===== config.mk =====
export PLATFORM = ihp-sg13g2
export DESIGN_NAME = selector_arbiter
export DESIGN_NICKNAME = d
export VERILOG_FILES = /design/src/rtl/selector_arbiter.sv
export SDC_FILE = /design/constraint.sdc
export NUM_CORES = 1
export LEC_CHECK = 0
export BUFFER_PORTS_ARGS = -buffer_cell sg13g2_buf_4
export CAP_MARGIN = 20
export CORE_AREA = 18 18 81 84
export DETAILED_ROUTE_END_ITERATION = 8
export DIE_AREA = 0 0 99 102
export PLACE_DENSITY = 0.5
export SLEW_MARGIN = 20
export SYNTH_ARGS = -nofsm -noshare
export SYNTH_HDL_FRONTEND = slang
export SYNTH_SLANG_ARGS = --single-unit

===== constraint.sdc =====
create_clock -name Clk -period 2.6 [get_ports Clk]
set_input_delay 0.52 -clock Clk [delete_from_list [all_inputs] [get_ports Clk]]
set_output_delay 0.52 -clock Clk [all_outputs]
set_load 0.1 [all_outputs]

===== src/rtl/selector_arbiter.sv =====
// -----------------------------------------------------------------------------
// selector_arbiter
//   Round-robin arbiter sharing one Selector mux (and the resource behind it)
//   between `inputs` requesters. It drives the mux Sel index and a one-hot
//   Grant, and always leaves one idle cycle between two owners.
//
//   Optional feature macro: SELECTOR_ARB_TIMEOUT_EN
//     defined   : an owner holding for MaxHold GRANT cycles while another
//                 requester waits is preempted (Timeout pulses).
//     undefined : ownership ends only when the owner drops Req; Timeout = 0.
//
// Ports
//   Clk        : clock, rising edge
//   Reset_n    : asynchronous active-low reset
//   Req        : [inputs] level requests, held high while owning
//   Grant      : [inputs] registered one-hot (or zero) current owner
//   Sel        : [SelW]   registered index of current/last owner
//   Busy       : high while in GRANT
//   Timeout    : one-cycle pulse when an owner is preempted
//   dbg_state  : [2] current FSM state, for checkers
//
// Request/grant protocol: Req is a level. A requester raises Req and keeps it
// high for the whole ownership; Grant answers one cycle after arbitration and
// stays until the owner drops Req (or is preempted). Dropping Req before being
// granted withdraws the request; nothing is latched.
// -----------------------------------------------------------------------------
module selector_arbiter #(
  parameter int bits    = 16,
  parameter int inputs  = 4,
  parameter int SelW    = (inputs > 1) ? $clog2(inputs) : 1,
  parameter int MaxHold = 8
) (
  input  logic              Clk,
  input  logic              Reset_n,
  input  logic [inputs-1:0] Req,
  output logic [inputs-1:0] Grant,
  output logic [SelW-1:0]   Sel,
  output logic              Busy,
  output logic              Timeout,
  output logic [1:0]        dbg_state
);

  // Elaboration-time guard on the parameter ranges this block supports.
  if (bits < 1 || inputs < 2 || inputs > 16 || MaxHold < 1 || MaxHold > 255)
  begin : g_bad_param
    $error("selector_arbiter: parameter out of range");
  end

  typedef enum logic [1:0] {
    IDLE    = 2'd0,
    GRANT   = 2'd1,
    RELEASE = 2'd2
  } state_t;

  localparam logic [inputs-1:0] ONE      = {{(inputs-1){1'b0}}, 1'b1};
  localparam logic [SelW-1:0]   LAST_IDX = SelW'(inputs - 1);

  state_t          state;
  logic [SelW-1:0] last;

  // Round-robin scan: walk from last+1 with explicit wrap at inputs-1, so
  // indices >= inputs are never formed even when inputs is not a power of 2.
  logic [SelW-1:0] scan;
  logic [SelW-1:0] win_idx;
  logic            win_found;

  always_comb begin
    scan      = last;
    win_idx   = last;
    win_found = 1'b0;
    for (int i = 0; i < inputs; i++) begin
      scan = (scan == LAST_IDX) ? '0 : scan + 1'b1;
      if (!win_found && Req[scan]) begin
        win_found = 1'b1;
        win_idx   = scan;
      end
    end
  end

`ifdef SELECTOR_ARB_TIMEOUT_EN
  logic [7:0] hold_cnt;
  logic [7:0] hold_next;
  logic       others_waiting;

  // Counter saturates so an uncontested owner can hold forever.
  assign hold_next      = (hold_cnt == 8'hFF) ? hold_cnt : hold_cnt + 8'd1;
  assign others_waiting = (Req & ~Grant) != '0;
`endif

  always_ff @(posedge Clk or negedge Reset_n) begin
    if (!Reset_n) begin
      state    <= IDLE;
      Grant    <= '0;
      Sel      <= '0;
      last     <= LAST_IDX;
      Timeout  <= 1'b0;
`ifdef SELECTOR_ARB_TIMEOUT_EN
      hold_cnt <= '0;
`endif
    end else begin
      Timeout <= 1'b0;
      case (state)
        IDLE, RELEASE: begin
          if (win_found) begin
            state    <= GRANT;
            Grant    <= ONE << win_idx;
            Sel      <= win_idx;
`ifdef SELECTOR_ARB_TIMEOUT_EN
            hold_cnt <= '0;
`endif
          end else begin
            state <= IDLE;
          end
        end
        GRANT: begin
          // A voluntary release wins over a coincident timeout: no pulse.
          if (!Req[Sel]) begin
            state <= RELEASE;
            Grant <= '0;
            last  <= Sel;
          end
`ifdef SELECTOR_ARB_TIMEOUT_EN
          else if (hold_next >= 8'(MaxHold) && others_waiting) begin
            state   <= RELEASE;
            Grant   <= '0;
            last    <= Sel;
            Timeout <= 1'b1;
          end else begin
            hold_cnt <= hold_next;
          end
`endif
        end
        default: begin
          state <= IDLE;
          Grant <= '0;
        end
      endcase
    end
  end

  assign Busy      = (state == GRANT);
  assign dbg_state = state;

endmodule


# Yosys cells after proc, flatten, opt, wreduce, memory -nomap -nowiden
# Cells that the tools add are included.
# op_classes
mux,28
magnitude_cmp,5
shift,1
n_reduce_logical,11
n_bitwise,1
n_eq_ne,8
add_sub_neg,4
# op_table
cell,n
$mux 2,9
$lt 2x3->1 const B,5
$bmux 1 s2,5
$eq 2x2->1 const B,5
$mux 1,10
$add 2x1->2 const B,4
$mux 4,2
$pmux 4 s2,1
$reduce_and 2->1,3
$ne 2x2->1 const B,2
$pmux 2 s2,1
$shl 1x2->4 const A,1
$logic_and 1x1->1,3
$logic_not 1->1,3
$eq 2x1->1 const B,1
$logic_not 2->1,1
$reduce_or 2->1,1
$not 1->1,1
# totals
in_bits,6
out_inout_bits,10
wordCells,62
regBits,10

# Logic depth before layout (Yosys ltp)
# Gate-level depths: netlist (run 1).
# depth
word_depth,17
ltp_mapped,5
ltp_nobuf,5

# Worst setup path before layout (run 1)
# OpenSTA, ideal clock, no wires.
# synth_timing
path_kind,register to register
from,register state[0] (netlist: dbg_state[0])
to,register Grant[0]
path_slack_ps,736
path_stages_with_launch,6
path_buffers,0
arrival_ps,1742
t_required_ps,2478
synth_period_minus_slack_ps,1864
setup_time_ps,122
path_cell_list,dfrbpq_1 > nor2b_1 > nand2_2 > o21ai_1 > or2_1 > o21ai_1
# synth_via
word_cells_on_any_way,8
cone_classes,eq/ne (4); mux (1); reduce/logical (3)
# synth_lines
element,line,text
"start, declared",58,state_t state;
"start signal, assigned",92,state <= IDLE;
"start signal, assigned",105,state <= GRANT;
"start signal, assigned",112,state <= IDLE;
$eq 2x1->1 *,n/a,
via Busy,38,"output logic Busy,"
$ne 2x2->1 (no line),n/a,
$reduce_and 2->1 (no line),n/a,
"end signal, assigned",106,Grant <= ONE << win_idx;
"end, declared",36,"output logic [inputs-1:0] Grant,"
# Mark *: on every way through the listed nets, which the timed path passes. The rest lies on a longest branch.
# A chain may end at the register's enable or synchronous reset.

# Worst setup path after layout (run 1)
# layout_timing
from,register state[0] (netlist: dbg_state[0])
to,output Busy
# layout_via
elab_chain_len,1
# layout_rtl
element,line,text
$eq 2x1->1,141,assign Busy = (state == GRANT);
"end, declared",38,
# Every way passes these cells.

==> results of run 1 <==
[worst reg2reg max path, stage by stage, from the launching register on]
cell	delay (ns)
dfrbpq_1	0.25
mux4_1	0.27
nand2_2	0.05
o21ai_1	0.13
or2_1	0.16
o21ai_1	0.09
[cells by family (layout without fill, tap and decap cells)]
kind of cell	count (synthesis)	after routing	synth area share
compound gates	11	11	0.1060
buf+inv	3	20	0.01927
flops	10	10	0.5202
mux	4	4	0.1002
other cells	1	1	0.007707
simple gates	25	25	0.2466
[worst max-delay path by stage]
stage | depth (start not counted) | startpoint | slack (ns) | end
6_report | 2 | dbg_state[0] | 1.27 | Busy
5_1_grt | 2 | dbg_state[0] | 1.16 | Busy
4_1_cts | 2 | dbg_state[0] | 1.24 | Busy
3_5_place_dp | 6 | Req[3] | 1.23 | Grant[0]
3_3_place_gp | 6 | Req[3] | 1.26 | Grant[0]
2_1_floorplan | 5 | dbg_state[0] | 0.74 | Grant[0]
[final cells by class]
cell class,count,area [µm²],area share
Inverter,2,10.89,0.009288
Clock buffer,3,27.22,0.02322
Timing Repair Buffer,15,210.5,0.1796
Multi-Input combinational cell,40,426.4,0.3638
Sequential cell,10,489.9,0.4180
Tie cell,1,7.258,0.006192
[routing by layer]
metal / routed length [µm] / vias to the layer above / track usage
Metal1: - / 226 / -
Metal2: 787 / 196 / 0.06018
Metal3: 917 / 6 / 0.05091
Metal4: 30 / 0 / 0
Metal5: 0 / - / 0
[synthesized netlist by cell type]
master,number
and2_1,2
and3_1,1
inv_1,2
nor2b_1,2
nor3_1,2
nor2_1,3
o21ai_1,7
or2_1,3
nand2_2,1
nor4_2,1
buf_1,1
nand2b_1,3
mux2_1,2
tielo,1
a21oi_1,4
dfrbpq_1,10
nand2_1,6
mux4_1,1
mux2_2,1
or3_1,1
[where the power goes]
part / switching (mW) / total [mW] / internal, mW
sequential: 0.0500 / 0.360 / 0.310
combinational: 0.314 / 0.466 / 0.152
clock: 0.0283 / 0.0513 / 0.0229
[registers in the layout (all words and copies together), names as in the netlist]
signal and flops:
Grant 4, Sel 2, dbg_state 2, last 2
==> flow_metrics.tcl, run 1 <==
set metrics [dict create \
    run_status "finished clean" \
    timing.critical_path.max_delay_family "flip-flops" \
    fin_skew_ns 0.0003589 \
    crit_buf_inv 1 \
    drt_iter0_drc 45 \
    hp-class "reg -> reg" \
    slew_headroom 0.8980 \
    p_total_mw 0.8778 \
    initial_core_util 0.2348 \
    hold_path_depth 2 \
    slowest_delay_ns 0.24 \
    p_leak_nw 182.3 \
    fin_setup_tns_ns 0 \
    rr_worst_depth 5 \
    syn_to_final_growth_pct 24.47 \
    yosysSeqAreaShare 0.5202 \
    holdWs_ns 0.2978 \
    place.detailed.hpwl_um 1423 \
    reg2reg_setup_slack_ns 1.52 \
    worst_hold_path.endpoint "Grant[2]" \
    crit_type "reg -> out" \
    finalCritPeriodShare 0.5116 \
    peakVddDrop_mv 1.811 \
    ys_top_cells_by_area "dfrbpq_1 52%, o21ai_1 6.7%, nand2_1 4.6%, mux4_1 4.0%, a21oi_1 3.9%" \
    postSynthCellCount 54 \
    num_rows 17 \
    clkLatencyLatePin_ns 0.15 \
    end_kind "output port" \
    coreArea_mm2 0.004010 \
    io_pins 16 \
    cts.sinks 10 \
    via_per_inst 6.028 \
    yosys.area.top_type "dfrbpq_1" \
    rr_startpoint "Sel[0]" \
    postRouteAntennaNets 0 \
    layout.nets 79 \
    final_common_cell "buf_4" \
    startpoint_type "flip-flop" \
    pre_cts_ws_ns 1.229 \
    die_w_um 99 \
    path_clk_slew_ns 0.05 \
    dr_total_vias 428 \
    holdBufCountCts 0 \
    synth.distinct_cells 20 \
    cts_htree_levels 1 \
    dieHeight_um 102 \
    routed_wl_um 1735 \
    setup_ws_ns 1.270 \
    min_from "Grant[2]" \
    ctsResizeCount 0 \
    clk_path_buf_depth 2 \
    grt_pass1_vias 454 \
    rsz0062_at_grt "no" \
    fill_cells 279 \
    track_usage 0.02764 \
    reg2reg_to "Grant[0]" \
    antenna_found_initial 0 \
    grt.overflow.total 0 \
    drc 0 \
    max_cap_violations 0 \
    pwr_density_cell_mw_per_mm2 748.9 \
    cp.arrival_ns 0.81 \
    ys_ff_latch 10 \
    path_cells "nor2b_1 -> buf_4" \
    hold_viol 0 \
    post-route-min-period_ns 1.330 \
    routedWlPerCell_um 24.44 \
    avgSynthCellArea_um2 17.44 \
    worstMarginPinSlew_ns 0.2559 \
    critPathMaxFanout 6 \
    instances_no_fill 71 \
    report.final.setup_viol 0 \
    fin_area_mm2 0.001172 \
    firstDrtPassIters 4 \
    design.die.area_mm2 0.01010 \
    cpMaxStageDelayCell "dfrbpq_1" \
    cts_root_buffer "buf_2" \
    yosys.area.top_type_share 0.5202 \
    synth_area_um2 941.7 \
    gp_congestion 0.5112 \
    place_inst 68 \
    drv_fanout 0 \
    yosysWarnings 1 \
    place_area_mm2 0.001145 \
    final_cell_mix "14 x buf_4, 10 x dfrbpq_1, 7 x o21ai_1, 6 x nand2_1, 4 x a21oi_1" \
    cp_data_required_time_ns 2.08 \
    cts_tree "done" \
    fmax_mhz 751.8 \
    slew_viol_final 0 \
    grt_max_degree 9 \
    grt_first_pass_wirelength_um 2966 \
    postCtsSetupBuffers 0 \
    io_buffers 14 \
    cts_buffers 3 \
    drive_gt1_frac 0.2817 \
    taps 0 \
    final_core_util 0.2923 \
    syn-num-nets 60 \
    n_antenna_cell 0 \
]
Note: power is estimated with default switching activity, not from simulation.
==> run 2, diff against run 1 <==
--- a/config.mk
+++ b/config.mk
@@ -5,12 +5,13 @@
 export SDC_FILE = /design/constraint.sdc
 export NUM_CORES = 1
 export LEC_CHECK = 0
+export ABC_AREA = 1
 export BUFFER_PORTS_ARGS = -buffer_cell sg13g2_buf_4
 export CAP_MARGIN = 20
 export CORE_AREA = 18 18 81 84
 export DETAILED_ROUTE_END_ITERATION = 8
 export DIE_AREA = 0 0 99 102
-export PLACE_DENSITY = 0.5
+export PLACE_DENSITY = 0.58
 export SLEW_MARGIN = 20
 export SYNTH_ARGS = -nofsm -noshare
 export SYNTH_HDL_FRONTEND = slang
==> constraint.sdc (replaced) <==
create_clock -name Clk -period 1.3 [get_ports Clk]
set_input_delay 0.26 -clock Clk [delete_from_list [all_inputs] [get_ports Clk]]
set_output_delay 0.26 -clock Clk [all_outputs]
set_load 0.1 [all_outputs]
==> flow_metrics.tcl, run 2 <==
set metrics [dict create \
    die_w_um 99 \
    fin_area_mm2 0.001466 \
    report.final.setup_viol 0 \
    path_clk_slew_ns 0.05 \
    p_total_mw 2.009 \
    power_frac_seq 0.349 \
    holdBufCountCts 0 \
    pwr-share-comb 0.599 \
    fin_setup_tns_ns 0 \
    p_leak_nw 164.2 \
    synth_area_mm2 0.001265 \
    cp.arrival_ns 1.13 \
    grt_max_degree 9 \
    cts_root_buffer "buf_2" \
    place_area_mm2 0.001437 \
    slew_viol_final 0 \
    crit_end "Grant[3]" \
    ys_top_cells_by_area "dfrbpq_1 39%, nand2_1 19%, nand2_2 6.0%, nor2_2 4.3%, buf_16 3.6%" \
    n_antenna_cell 0 \
    rr_startpoint "last[0]" \
    power.switching_mw 0.9671 \
    yosysMostFrequentCell "nand2_1" \
    postCtsSetupBuffers 0 \
    startpoint_type "flip-flop" \
    hold_viol 0 \
    peakVddDrop_mv 14.21 \
    drc 0 \
    cts_tree "done" \
    cts_htree_levels 1 \
    drive_gt1_frac 0.3514 \
    yosys.area.top_type "dfrbpq_1" \
    slowest_delay_ns 0.27 \
    synthFlopType "dfrbpq_1" \
    yosysWarnings 1 \
    design.die.area_mm2 0.01010 \
    rsz0062_at_grt "no" \
    layout.nets 119 \
    taps 0 \
    yosysSeqAreaShare 0.3874 \
    largest_register "Grant" \
    track_usage 0.03118 \
    run_status "finished clean" \
    syn-num-nets 100 \
    io_pins 16 \
    routed_wl_um 2004 \
    cellInternalPower_mw 1.042 \
    pre_cts_ws_ns 0.1305 \
    clkLatencyLatePin_ns 0.15 \
    worstMarginPinSlew_ns 0.1952 \
    reg2reg_setup_slack_ns 0.21 \
    synthTopCellsByCount "33 x nand2_1, 10 x dfrbpq_1, 8 x inv_1, 7 x nand2_2" \
    path_cells "nand2_1 -> a21oi_2 -> nor2_2 -> a21oi_2 -> xnor2_1 -> inv_2 -> nor2_2 -> nand2_1 -> nand2_1" \
    num_rows 17 \
    critPathMaxFanout 8 \
    grt_first_pass_wirelength_um 3477 \
    fmax_mhz 920.8 \
    rr_worst_depth 9 \
    synth.distinct_cells 23 \
    cpMaxStageDelayCell "dfrbpq_2" \
    final_cell_mix "33 x nand2_1, 14 x buf_4, 8 x inv_1, 7 x dfrbpq_1, 7 x nand2_2" \
    swShare 0.4813 \
    routedWlPerCell_um 18.05 \
    antenna_found_initial 0 \
    largest_reg_flops 4 \
    dr_total_vias 593 \
    cp_data_required_time_ns 1.34 \
    firstDrtPassIters 4 \
    critical_path.startpoint "last[0]" \
    fill_cells 277 \
    yosys.area.top_type_share 0.3874 \
    place.detailed.hpwl_um 1741 \
    p_clk_frac 0.052 \
    drv_fanout 0 \
    crit_type "reg -> reg" \
    ys_ff_latch 10 \
    pwr_density_cell_mw_per_mm2 1371 \
    initial_core_util 0.3154 \
    reg2reg_to "Grant[3]" \
    drt_iter0_drc 30 \
    avgSynthCellArea_um2 13.45 \
    max_cap_violations 0 \
    final_common_cell "nand2_1" \
    postSynthCellCount 94 \
    coreArea_mm2 0.004010 \
    clk_path_buf_depth 2 \
    dieHeight_um 102 \
    grt_pass1_vias 589 \
    setup_ws_ns 0.2139 \
    fin_skew_ns 0.0001986 \
    finalCritPeriodShare 0.8354 \
    postRouteAntennaNets 0 \
    cts_buffers 3 \
    io_buffers 14 \
    via_per_inst 5.342 \
    grt.overflow.total 0 \
    syn_to_final_growth_pct 15.93 \
    hp-class "in -> async" \
    post-route-min-period_ns 1.086 \
    slew_headroom 0.9222 \
    ctsResizeCount 0 \
    end_kind "flip-flop" \
    cts.sinks 10 \
    crit_top_cell "nand2_1" \
    gp_congestion 0.4585 \
]
## run 2: cell count changes in the layout (fill, tap and decap cells not counted), moves of 3 or more
cell and delta:
nor2_2 +6, or2_1 -3, nand2_2 +6, nand3_1 +3, dfrbpq_2 +3, dfrbpq_1 -3
nand2_1 +27, inv_1 +6
## run 2: how the worst min path moves through the flow
| stage | startpoint | end | slack (ns) | cells past startpoint |
|---|---|---|---|---|
| 3_5_place_dp | Grant[1] | Grant[1] | 0.29 | 2 |
| 6_report | Reset_n | Grant[2] | 0.29 | 1 |
| 3_3_place_gp | Grant[0] | Grant[0] | 0.29 | 2 |
| 4_1_cts | Reset_n | Grant[2] | 0.28 | 1 |
| 5_1_grt | Reset_n | Grant[2] | 0.27 | 1 |
| 2_1_floorplan | last[1] | last[1] | 0.34 | 2 |
## run 2: final cells by class
type	count	area, µm²	share of cell area
inverters	11	76.20	0.05198
clock buffers	3	27.22	0.01856
flip-flops and latches	10	495.3	0.3379
multi-input cells	70	642.3	0.4381
tie cells	1	7.258	0.004950
repair buffers	16	217.7	0.1485
## run 2: cells by family (layout without fill, tap and decap cells)
family | after synthesis | count (layout) | share of synthesized area
other | 1 | 1 | 0.005739
XOR/XNOR | 3 | 3 | 0.03443
buffers and inverters | 13 | 30 | 0.1019
AND/OR/NAND/NOR | 55 | 55 | 0.3644
multiplexers | 1 | 1 | 0.01435
flip-flops | 10 | 10 | 0.3874
AO/OA/AOI/OAI | 11 | 11 | 0.09179
## run 2: per-stage QoR
step	cells	hold WS [ns]	util
after floorplan	94	0.3373	-
after global placement	108	0.2910	0.3584
after detailed placement	108	0.2887	0.3584
after CTS	111	0.2797	0.3652
after global routing	111	0.2666	0.3656
final	111	0.2852	0.3656
## run 2: routing by layer
layer   global-route usage  routed length [µm]
Metal2             0.08463                1217
Metal3             0.04422                 780
Metal4                   0                   6
Metal5                   0                   0
## run 2: critical path: cells and delay by family, from the launching register on
kind / cells / cell delay, ns
compound gates: 2 / 0.20
xor+xnor: 1 / 0.13
buf+inv: 1 / 0.06
flops: 1 / 0.27
simple gates: 5 / 0.32
## run 2: power groups by stage
stage               clock network, mW  registers (mW)  logic [mW]
floorplan                           0           0.942       0.769
global placement                    0           0.704        1.21
detailed placement                  0           0.707        1.21
CTS                             0.108           0.700        1.22
global route                    0.121           0.720        1.34
finish                          0.104           0.701        1.20
==> run 3, diff against run 2 <==
--- a/config.mk
+++ b/config.mk
@@ -5,13 +5,13 @@
 export SDC_FILE = /design/constraint.sdc
 export NUM_CORES = 1
 export LEC_CHECK = 0
-export ABC_AREA = 1
+export ABC_AREA = 0
 export BUFFER_PORTS_ARGS = -buffer_cell sg13g2_buf_4
 export CAP_MARGIN = 20
 export CORE_AREA = 18 18 81 84
 export DETAILED_ROUTE_END_ITERATION = 8
 export DIE_AREA = 0 0 99 102
-export PLACE_DENSITY = 0.58
+export PLACE_DENSITY = 0.51
 export SLEW_MARGIN = 20
 export SYNTH_ARGS = -nofsm -noshare
 export SYNTH_HDL_FRONTEND = slang
==> constraint.sdc (replaced) <==
create_clock -name Clk -period 0.9 [get_ports Clk]
set_input_delay 0.18 -clock Clk [delete_from_list [all_inputs] [get_ports Clk]]
set_output_delay 0.18 -clock Clk [all_outputs]
set_load 0.1 [all_outputs]
==> flow_metrics.tcl, run 3 (synthesis results as in run 1) <==
set metrics [dict create \
    run_status "finished with violations" \
    violations "negative setup slack" \
    p_total_mw 2.789 \
    drc 0 \
    fin_skew_ns 0.0002245 \
    initial_core_util 0.2348 \
    drt_iter0_drc 28 \
    slew_viol_final 0 \
    worstMarginPinSlew_ns 0.1469 \
    startpoint_type "flip-flop" \
    grt_max_degree 9 \
    antenna_found_initial 0 \
    p_leak_nw 173.0 \
    routed_wl_um 1953 \
    postRouteAntennaNets 0 \
    largest_reg_flops 4 \
    pre_cts_ws_ns -0.06477 \
    design.die.area_mm2 0.01010 \
    hp-class "in -> async" \
    gp_congestion 0.5048 \
    via_per_inst 5.379 \
    cts_buffers 3 \
    setup_ws_ns -0.07186 \
    firstDrtPassIters 4 \
    layout.nets 95 \
    place.detailed.hpwl_um 1686 \
    die_w_um 99 \
    holdWs_ns 0.1986 \
    pwr_density_cell_mw_per_mm2 2074 \
    grt_pass1_vias 477 \
    routedWlPerCell_um 22.45 \
    postCtsSetupBuffers 0 \
    critPathMaxFanout 3 \
    cts_tree "done" \
    grt.overflow.total 0 \
    slew_headroom 0.9414 \
    dieHeight_um 102 \
    rr_worst_depth 5 \
    clkLatencyLatePin_ns 0.15 \
    metal2_length_um 913 \
    cp.arrival_ns 1.00 \
    dr_total_vias 468 \
    final_common_cell "buf_1" \
    final_cell_mix "13 x buf_1, 12 x buf_4, 7 x o21ai_1, 6 x nand2_1, 6 x buf_2" \
    clk_path_buf_depth 2 \
    end_kind "flip-flop" \
    cp_data_required_time_ns 0.93 \
    report.final.setup_viol 5 \
    num_rows 17 \
    metal3WireLength_um 1039 \
    cts_htree_levels 1 \
    coreArea_mm2 0.004010 \
    drv_fanout 0 \
    track_usage 0.02920 \
    largest_register "Grant" \
    rsz0062_at_grt "yes" \
    grt_first_pass_wirelength_um 3110 \
    cts.sinks 10 \
    crit_type "reg -> reg" \
    fin_setup_tns_ns -0.2233 \
    finalCritPeriodShare 1.080 \
    final_core_util 0.3353 \
    dr_wl_metal4_um 0 \
    post-route-min-period_ns 0.9719 \
    io_buffers 14 \
    fmax_mhz 1029 \
    peakVddDrop_mv 8.408 \
    drive_gt1_frac 0.3563 \
    io_pins 16 \
    taps 0 \
    path_clk_slew_ns 0.05 \
    syn_to_final_growth_pct 42.77 \
    holdBufCountCts 0 \
    n_antenna_cell 0 \
    max_cap_violations 0 \
    cts_root_buffer "buf_2" \
    hold_viol 0 \
]
run 3: cell count changes in the layout (fill, tap and decap cells not counted), sizes merged, moves of 2 or more:
cell   delta
nor2      -5
buf      +15
and2      +2
nor3      +2
o21ai     +2
mux2      +2
inv       -9
nand3     -3
or2       +3
xnor2     -2
nand2    -33
run 3: final cells by class:
class / instances / area [µm²]
Multi-Input combinational cell: 40 / 433.6
Inverter: 2 / 10.89
Fill cell: 278 / 2665
Timing Repair Buffer: 31 / 366.5
Tie cell: 1 / 7.258
Sequential cell: 10 / 499.0
Clock buffer: 3 / 27.22
run 3: final timing paths:
check                      slack [ns]  startpoint        to
min in group Clk                 0.30    Grant[0]  Grant[0]
max in group asynchronous        0.52     Reset_n    Sel[0]
hold / removal                   0.20     Reset_n  Grant[2]
hold reg to reg                  0.30    Grant[0]  Grant[0]
setup reg to reg                -0.07     last[1]  Grant[2]
setup / recovery                -0.07     last[1]  Grant[2]
run 3: power breakdown:
part	internal (mW)	switching, mW	total (mW)
registers	0.916	0.110	1.03
clock network	0.0661	0.0810	0.147
logic	0.605	1.01	1.62
run 3: repair_timing:
item                       CTS  global route
gates cloned                 0             0
pin swaps                    0             4
hold endpoints to repair     0             0
gates resized for setup      2             5
setup endpoints to repair    6            10
run 3: metal layers:
| layer | vias to the layer above | global-route usage | share of wire |
|---|---|---|---|
| Metal1 | 260 | - | - |
| Metal2 | 208 | 0.06347 | 0.47 |
| Metal3 | 0 | 0.05388 | 0.53 |
| Metal4 | 0 | 0 | 0 |
| Metal5 | - | 0 | 0 |
run 3: per-stage QoR:
step	area [µm²]	cells
after floorplan	948.9	54
after detailed placement	1276	84
after CTS	1319	87
after global routing	1344	87
final	1344	87
after global placement	1276	84
run 3: worst max-delay path, cell delays in order, from the launching register on:
cell and delay (ns):
dfrbpq_2 0.21, mux2_1 0.16, and2_1 0.08, or3_1 0.17
or2_1 0.12, o21ai_1 0.09
